**config.mk**
```make
export PLATFORM = asap7
export DESIGN_NAME = alu_arbiter
export DESIGN_NICKNAME = d
export VERILOG_FILES = /design/src/rtl/alu_arbiter.sv
export SDC_FILE = /design/constraint.sdc
export NUM_CORES = 1
export LEC_CHECK = 0
export BUFFER_PORTS_ARGS = -buffer_cell BUFx2_ASAP7_75t_R
export CORE_UTILIZATION = 45
export CORNER = TC
export DETAILED_ROUTE_END_ITERATION = 7
export PLACE_DENSITY = 0.82
export SKIP_CTS_REPAIR_TIMING = 1
export SYNTH_ARGS = -nofsm -noshare
export SYNTH_HDL_FRONTEND = slang
export SYNTH_SLANG_ARGS = --single-unit
```
**constraint.sdc**
```tcl
# times in ps, capacitances in fF
create_clock -name clk -period 387 [get_ports clk]
set_input_delay 77.4 -clock clk [delete_from_list [all_inputs] [get_ports clk]]
set_output_delay 77.4 -clock clk [all_outputs]
set_load 5 [all_outputs]
```
**src/rtl/alu_arbiter.sv**
```systemverilog
// Round-robin arbiter sharing one single-cycle ALU between two requesters.
// Latency: accept in T, response valid from T+2; each response holds until its ready.
module alu_arbiter #(
  parameter int WIDTH = 32
) (
  input  logic             clk,
  input  logic             reset,
  input  logic             req0_valid,
  output logic             req0_ready,
  input  logic [WIDTH-1:0] req0_srca,
  input  logic [WIDTH-1:0] req0_srcb,
  input  logic [2:0]       req0_ctrl,
  input  logic             req1_valid,
  output logic             req1_ready,
  input  logic [WIDTH-1:0] req1_srca,
  input  logic [WIDTH-1:0] req1_srcb,
  input  logic [2:0]       req1_ctrl,
  output logic             rsp0_valid,
  input  logic             rsp0_ready,
  output logic             rsp1_valid,
  input  logic             rsp1_ready,
  output logic [WIDTH-1:0] rsp_result,
  output logic             rsp_zero,
  output logic             rsp_err,
  output logic [WIDTH-1:0] alu_srca,
  output logic [WIDTH-1:0] alu_srcb,
  output logic [2:0]       alu_control,
  input  logic [WIDTH-1:0] alu_result,
  input  logic             alu_zero
);

  typedef enum logic [1:0] {IDLE, EXEC, RESP} state_t;

  state_t           r_state;
  logic             r_prio;
  logic             r_winner;
  logic [WIDTH-1:0] r_srca;
  logic [WIDTH-1:0] r_srcb;
  logic [2:0]       r_ctrl;
  logic             r_rsp0_valid;
  logic             r_rsp1_valid;
  logic [WIDTH-1:0] r_rsp_result;
  logic             r_rsp_zero;
  logic             r_rsp_err;

  logic w_grant0;
  logic w_grant1;
  logic w_illegal;
  logic w_rsp_done;

  // prio breaks the tie only when both requesters are valid
  assign w_grant0   = (r_state == IDLE) && req0_valid && (!req1_valid || !r_prio);
  assign w_grant1   = (r_state == IDLE) && req1_valid && (!req0_valid ||  r_prio);
  assign w_illegal  = (r_ctrl == 3'b011) || (r_ctrl == 3'b100) || (r_ctrl == 3'b101);
  assign w_rsp_done = (r_rsp0_valid && rsp0_ready) || (r_rsp1_valid && rsp1_ready);

  always_ff @(posedge clk or negedge reset) begin
    if (!reset) begin
      r_state      <= IDLE;
      r_prio       <= 1'b0;
      r_winner     <= 1'b0;
      r_srca       <= '0;
      r_srcb       <= '0;
      r_ctrl       <= 3'b010;
      r_rsp0_valid <= 1'b0;
      r_rsp1_valid <= 1'b0;
      r_rsp_result <= '0;
      r_rsp_zero   <= 1'b0;
      r_rsp_err    <= 1'b0;
    end else begin
      case (r_state)
        IDLE: begin
          if (w_grant0) begin
            r_srca   <= req0_srca;
            r_srcb   <= req0_srcb;
            r_ctrl   <= req0_ctrl;
            r_winner <= 1'b0;
            r_prio   <= 1'b1;
            r_state  <= EXEC;
          end else if (w_grant1) begin
            r_srca   <= req1_srca;
            r_srcb   <= req1_srcb;
            r_ctrl   <= req1_ctrl;
            r_winner <= 1'b1;
            r_prio   <= 1'b0;
            r_state  <= EXEC;
          end
        end
        EXEC: begin
          if (w_illegal) begin
            r_rsp_result <= '0;
            r_rsp_zero   <= 1'b1;
            r_rsp_err    <= 1'b1;
          end else begin
            r_rsp_result <= alu_result;
            r_rsp_zero   <= alu_zero;
            r_rsp_err    <= 1'b0;
          end
          r_rsp0_valid <= !r_winner;
          r_rsp1_valid <= r_winner;
          r_state      <= RESP;
        end
        RESP: begin
          if (w_rsp_done) begin
            r_rsp0_valid <= 1'b0;
            r_rsp1_valid <= 1'b0;
            r_state      <= IDLE;
          end
        end
        default: r_state <= IDLE;
      endcase
    end
  end

  assign req0_ready  = w_grant0;
  assign req1_ready  = w_grant1;
  assign rsp0_valid  = r_rsp0_valid;
  assign rsp1_valid  = r_rsp1_valid;
  assign rsp_result  = r_rsp_result;
  assign rsp_zero    = r_rsp_zero;
  assign rsp_err     = r_rsp_err;
  assign alu_srca    = r_srca;
  assign alu_srcb    = r_srcb;
  assign alu_control = r_ctrl;

endmodule

```
### After elaboration in Yosys (flattened, before gate mapping)

Index checks and enable logic that the tools add are counted.

* memories: 0
* input port bits: 173
* RAM bits: 0
* word-level logic and storage cells: 59
* ROM bits: 0
* flip-flop bits (word level): 107
* output and inout bits: 105
* bits in latches: 0

* add/sub/neg operators: 0
* divide/modulo/power cells: 0
* $lt $le $gt $ge: 0
* equality and inequality tests: 7
* bitwise gates (word level): 0
* reduce and logical (&&, ||, !) cells: 21
* multipliers: 0
* mux-type cells: 20
* shift operators: 0

Operators by type and width (number)
* $mux W32: 5
* $mux W1: 7
* $eq A3 B3 Y1 const B: 2
* $logic_and A1 B1 Y1: 6
* $mux W2: 3
* $mux W3: 2
* $pmux W2 S3: 1
* $reduce_and A2 Y1: 3
* $logic_or A1 B1 Y1: 5
* $logic_not A1 Y1: 4
* $pmux W1 S2: 2
* $reduce_bool A2 Y1: 2
* $eq A3 B2 Y1 const B: 1
* $ne A3 B3 Y1 const B: 1
* $eq A2 B1 Y1 const B: 1
* $eq A2 B2 Y1 const B: 1
* $logic_not A2 Y1: 1
* $ne A2 B2 Y1 const B: 1

### Longest topological paths before layout

Gate-level depths: netlist of run 1.

* depth after elaboration: 6
* gate-level depth with buffers: 6

### Worst setup path after synthesis of run 1

OpenSTA, ideal clock, no wires.

* kind: reg2out
* start: register r_state[0]
* end: output req1_ready
* setup slack: 119.6 ps
* buffers on the path: 2
* required time: 309.6 ps
* stages on the path, launching flop included: 5
* arrival time: 190.0 ps
* cell sequence: DFFASRHQNx1 -> BUFx6f -> NAND3x2 -> NOR2x2 -> BUFx3

* word-level cells in the longest chain between the ends: 3

RTL lines
* from (decl): line 34 `state_t r_state;`
* from (signal assigned): line 59 `r_state <= IDLE;`
* from (signal assigned): line 79 `r_state <= EXEC;`
* from (signal assigned): line 86 `r_state <= EXEC;`
* $logic_not A2 Y1: line 53 `assign w_grant1 = (r_state == IDLE) && req1_valid && (!req0_valid || r_prio);`
* $logic_and A1 B1 Y1 (2 in series): line 53
* to (decl): line 14 `output logic req1_ready,`

No other way between the ends.

### Worst setup path after layout of run 1

* start: register r_state[1]
* end: output req1_ready

The elaborated chain is that of the path after synthesis.

==> results of run 1 <==
-- state kept, by name, indices dropped and copies added, names as in the netlist --
name	count
alu_control	3
alu_srca	32
alu_srcb	32
r_prio	1
r_state	2
r_winner	1
rsp0_valid	1
rsp1_valid	1
rsp_err	1
rsp_result	32
rsp_zero	1
-- kinds of logic after synthesis --
logic type | after synthesis | synth area share (%)
buf+inv | 161 | 10.29
compound gates | 178 | 33.23
flops | 107 | 46.72
other cells | 1 | 0.05038
simple gates | 80 | 9.706
-- per-layer routing --
metal	global-route usage (%)	vias to the layer above	part of all wire, %
M1	-	2520	-
M2	22.02	3730	31
M3	20.72	583	47
M4	4.737	199	12
M5	5.545	0	9.4
M6	0	0	0
M7	0	-	0
-- worst max-delay path, stage by stage (launching register included) --
cell         delay (ps)
DFFASRHQNx1         109
NAND3x2              35
NOR2x2               17
BUFx2                30
-- through the flow --
| stage | hold WS, ps | setup slack [ps] | total power [W] |
|---|---|---|---|
| after floorplan | 50.73 | 119.6 | 0.001588 |
| after global placement | 57.17 | 91.62 | 0.001842 |
| after detailed placement | 58.37 | 89.86 | 0.001852 |
| after CTS | 21.55 | 43.99 | 0.002028 |
| after global routing | 18.67 | 32.80 | 0.002087 |
| final | 22.49 | 47.52 | 0.002021 |
-- power breakdown --
group,internal [W],total [W],switching (W)
registers,0.000546,0.000632,0.0000859
clock network,0.0000565,0.000181,0.000124
logic,0.000489,0.00121,0.000719
total,0.00109,0.00202,0.000930
-- worst min path at each step --
stage / startpoint / end / slack (ps) / cells past startpoint
after global routing: alu_result[20] / rsp_result[20] / 19 / 2
after detailed placement: rsp_err / rsp_err / 58 / 1
final: alu_result[23] / rsp_result[23] / 22 / 2
after floorplan: reset / alu_control[1] / 51 / 0
after CTS: alu_result[20] / rsp_result[20] / 22 / 2
after global placement: rsp_err / rsp_err / 57 / 1
-- layout make-up --
| type | count | share of cell area (%) |
|---|---|---|
| Sequential cell | 107 | 35.50 |
| Multi-Input combinational cell | 258 | 32.63 |
| Timing Repair Buffer | 295 | 19.22 |
| Inverter | 107 | 4.096 |
| Tie cell | 107 | 4.096 |
| Tap cell | 102 | 2.603 |
| Clock inverter | 6 | 0.9826 |
| Clock buffer | 10 | 0.8678 |
-- layout by cell type (no fill, tap or decap), drive strengths merged, types with 3 or more instances in the layout --
cell type    n
AND5        33
TIEHI      107
AND3         3
NOR2        36
AO211       34
AO32        32
OA31        34
DFFASRHQN  107
BUF        305
AO221       34
OA21        34
NAND2        3
INV        111
==> metrics.csv, run 1 <==
stage,metric,value,unit
synth,syn_area,86.82,µm²
placement,dpl.hpwl,1668,µm
global_route,grt_max_degree,70,
final_layout,final_util,60.02,%
timing,skew,4.515,ps
final_layout,fin_area,114.2,µm²
die,die_w,15.89,µm
synth,yosys_warnings,1,
routing,totalWireLength,2273,µm
worst_setup_path,worstSetupPathType,flip-flop to output port,
die,coreArea,190.4,µm²
clocking,clkTransAtPathRegs,37,ps
worst_setup_path,endpoint_kind,output port,
synth,synth_seq_cells,107,
final_layout,nets,1058,
routing,antenna_left,0,
worst_setup_path,cp_data_arrival_time,262,ps
final_layout,fill_cells,946,
flow_run,drv_cap,0,
die,start_util,45.61,%
timing,slew_violations,0,
synth,yosysSeqAreaShare,46.72,%
worst_setup_path,rr_worst_depth,4,
placement,port_buffers,277,
clocking,clock_latency,67,ps
routing,vias_per_cell,7.089,
clocking,h-tree-depth,3,
timing,maxSlewHeadroom,36.12,%
worst_setup_path,start_kind,flip-flop,
synth,synth_common_cells,"DFFASRHQNx1, INVx1, BUFx2",
routing,drtIter0Drc,222,
worst_setup_path,startpoint,r_state[1],
synth,ys.flop_type,DFFASRHQNx1,
die,die-area,252.5,µm²
final_layout,multi_input_area,37.28,µm²
routing,dr_wl_m4,284,µm
global_route,grt-ovfl-total,0,
synth,ys_types,27,
global_route,grt_pass1_vias,6707,
placement,dp_cells,976,
final_layout,drive_gt1_share,47.19,%
timing,fin_crit,339.5,ps
worst_setup_path,rrSetupSlack,69,ps
timing,setup_viol,0,
timing,fin_crit_sh,87.72,%
final_layout,seq_area,40.56,µm²
timing,fmax,2946,MHz
synth,syn_area_per_cell,0.1648,µm²
routing,drtPass1Iterations,5,
power_and_ir_drop,ir_drop,4.091,mV
worst_setup_path,crit_required,310,ps
worst_setup_path,critPathCapture,req1_ready,
power_and_ir_drop,p_leak,68.46,nW
synth,synth_area_leader_cell,DFFASRHQNx1,
run_status,status,"complete, no violations",
die,die_h,15.89,µm
routing,routedWlPerCell,2.291,µm
timing,worstMarginPinSlew,204.4,ps
synth,ys_top_cells_by_area,"DFFASRHQNx1, AO211x2, OA31x2, AO221x1, INVx1",
global_route,grt_usage,10.71,%
routing,wl_m2,710,µm
final_layout,stdcell_count,992,
die,io-pin-count,278,
timing,grt_setup_unrepaired,false,
worst_setup_path,timing.rr.end,alu_srcb[29],
clocking,clk_path_buf_depth,2,
routing,m3_wirelength,1063,µm
clocking,cts_buffers,9,
synth,synth.top_cell.area_share,46.72,%
routing,dr_total_vias,7032,
die,rows,51,
placement,placed_area,112.1,µm²
timing,hold_viol,0,
clocking,cts_tree,built,
global_route,grt_pass1_wl,3397,µm
clocking,clockRootBuffer,BUFx4,
timing,tns,0,ps
final_layout,area_delta_synth_final,31.59,%
placement,place.gp.congestion,0.5709,
worst_setup_path,r2r-start,r_state[1],
worst_hold_path,hp-class,input port to flip-flop,
routing,drc,0,
final_layout,n_antenna_cell,0,
synth,synthArstFlopShare,100.0,%
synth,syn_inst,527,
clocking,cts_sinks,107,
worst_setup_path,crit_path_max_fanout,11,
power_and_ir_drop,power.density,17690,mW/mm²
Power figures use the tool's default switching activity.
==> run 2, diff against run 1 <==
Settings changed: CELL_PAD_IN_SITES_DETAIL_PLACEMENT set to 1, CELL_PAD_IN_SITES_GLOBAL_PLACEMENT set to 1, CORE_UTILIZATION 45 to 42, PLACE_DENSITY 0.82 to 0.94.
==> run 2 against run 1 <==
Effect of this change:
- critical path type unchanged
- sequential power about the same
- die area increased by 6.2%
- power increased by 0.69%
- flip-flop and latch count unchanged
- critical endpoint is now req0_ready
- setup slack got worse by 7.2 ps
- final cell count increased by 0.10%
- cell area increased by 0.46%
==> metrics.csv, run 2 (synthesis gave the netlist of run 1 again) <==
stage,metric,value,unit
placement,port_buffers,277,
placement,placed_area,112.2,µm²
final_layout,n_antenna_cell,0,
routing,drtPass1Iterations,4,
power_and_ir_drop,ir_drop,3.770,mV
clocking,clkTransAtPathRegs,35,ps
power_and_ir_drop,combPwrFrac,59.6,%
power_and_ir_drop,p_seq_share,31.1,%
power_and_ir_drop,pwr-share-clk,9.3,%
global_route,grt-ovfl-total,0,
worst_setup_path,start_kind,flip-flop,
power_and_ir_drop,p_sw,0.0009423,W
die,rows,52,
final_layout,layout_common_cells,"BUFx2, DFFASRHQNx1, TIEHIx1",
power_and_ir_drop,p_int,0.001093,W
timing,fin_crit_sh,89.59,%
clocking,clockRootBuffer,BUFx4,
final_layout,fin_area,114.8,µm²
placement,dpl.hpwl,1820,µm
timing,setup_viol,0,
die,coreArea,200.9,µm²
die,io-pin-count,278,
final_layout,fill_cells,1435,
run_status,status,"complete, no violations",
clocking,clk_path_buf_depth,2,
placement,place.gp.congestion,0.5570,
timing,skew,4.991,ps
final_layout,nets,1057,
routing,routedWlPerCell,2.484,µm
die,die-area,268.2,µm²
routing,totalWireLength,2467,µm
routing,drc,0,
final_layout,multi_input_area,37.28,µm²
power_and_ir_drop,p_leak,68.77,nW
power_and_ir_drop,power.density,17730,mW/mm²
timing,slew_violations,0,
timing,worstMarginPinSlew,185.6,ps
final_layout,area_delta_synth_final,32.19,%
die,start_util,43.21,%
timing,fin_crit,346.7,ps
global_route,grt_usage,11.02,%
die,die_h,16.38,µm
routing,drtIter0Drc,281,
worst_setup_path,rr_worst_depth,3,
global_route,grt_pass1_vias,7019,
flow_run,drv_cap,0,
power_and_ir_drop,finalPower,0.002035,W
clocking,clock_latency,69,ps
final_layout,seq_area,40.56,µm²
routing,antenna_left,0,
clocking,cts_sinks,107,
global_route,grt_max_degree,67,
timing,fmax,2884,MHz
worst_hold_path,hp-class,input port to async pin,
worst_setup_path,cp_data_arrival_time,269,ps
timing,grt_setup_unrepaired,false,
clocking,cts_buffers,9,
timing,maxSlewHeadroom,42.01,%
timing,tns,0,ps
worst_setup_path,crit_path_max_fanout,9,
die,die_w,16.38,µm
routing,dr_total_vias,7089,
power_and_ir_drop,netSwitchingFraction,46.31,%
worst_setup_path,worstSetupPathType,flip-flop to output port,
worst_setup_path,endpoint_kind,output port,
final_layout,layout_commonest_cell,BUFx2,
worst_setup_path,crit_required,310,ps
clocking,cts_tree,built,
routing,vias_per_cell,7.139,
global_route,grt_pass1_wl,3742,µm
clocking,h-tree-depth,3,
timing,hold_viol,0,
final_layout,drive_gt1_share,47.24,%
run 2: metal layers:
metal | wire (µm) | vias up | GRT usage, %
M1 | - | 2518 | -
M2 | 774 | 3796 | 21.42
M3 | 1162 | 571 | 21.91
M4 | 298 | 202 | 5.034
M5 | 231 | 2 | 6.067
M6 | 0 | 0 | 0
M7 | 0 | - | 0
run 2: per-stage QoR:
step / std cells / hold WS (ps) / util [%] / setup WS [ps]
2_1_floorplan: 633 / 50.73 / - / 119.6
3_3_place_gp: 977 / 56.96 / 55.83 / 84.31
3_5_place_dp: 977 / 57.48 / 55.83 / 79.73
4_1_cts: 993 / 17.23 / 57.13 / 38.64
5_1_grt: 993 / 14.78 / 57.13 / 29.28
6_report: 993 / 14.38 / 57.13 / 40.30
run 2: power by group through the flow:
stage	sequential, W	combinational [W]	clock (W)
floorplan	0.000625	0.000963	0
global placement	0.000641	0.00120	0
detailed placement	0.000643	0.00122	0
CTS	0.000633	0.00122	0.000194
global route	0.000641	0.00126	0.000203
finish	0.000632	0.00121	0.000190
run 2: critical path: stages, from the launching register on:
cell,delay (ps)
DFFASRHQNx1,107
NAND3x2,37
AOI21x1,22
BUFx2,33
run 2: final timing paths:
| kind | start | end | slack (ps) |
|---|---|---|---|
| max | r_state[0] | req0_ready | 40 |
| max reg2reg | r_state[1] | rsp_result[11] | 70 |
| max in group asynchronous | reset | rsp_err | 259 |
| min | reset | alu_srca[2] | 14 |
| min in group clk | alu_result[17] | rsp_result[17] | 22 |
| min reg2reg | rsp_err | rsp_err | 56 |
run 2: layout make-up:
class | instances | share of cell area, %
flip-flops and latches | 107 | 35.34
multi-input cells | 258 | 32.48
repair buffers | 294 | 19.11
inverters | 107 | 4.090
tie cells | 107 | 4.078
well taps | 104 | 2.642
clock inverters | 7 | 1.461
clock buffers | 9 | 0.8003
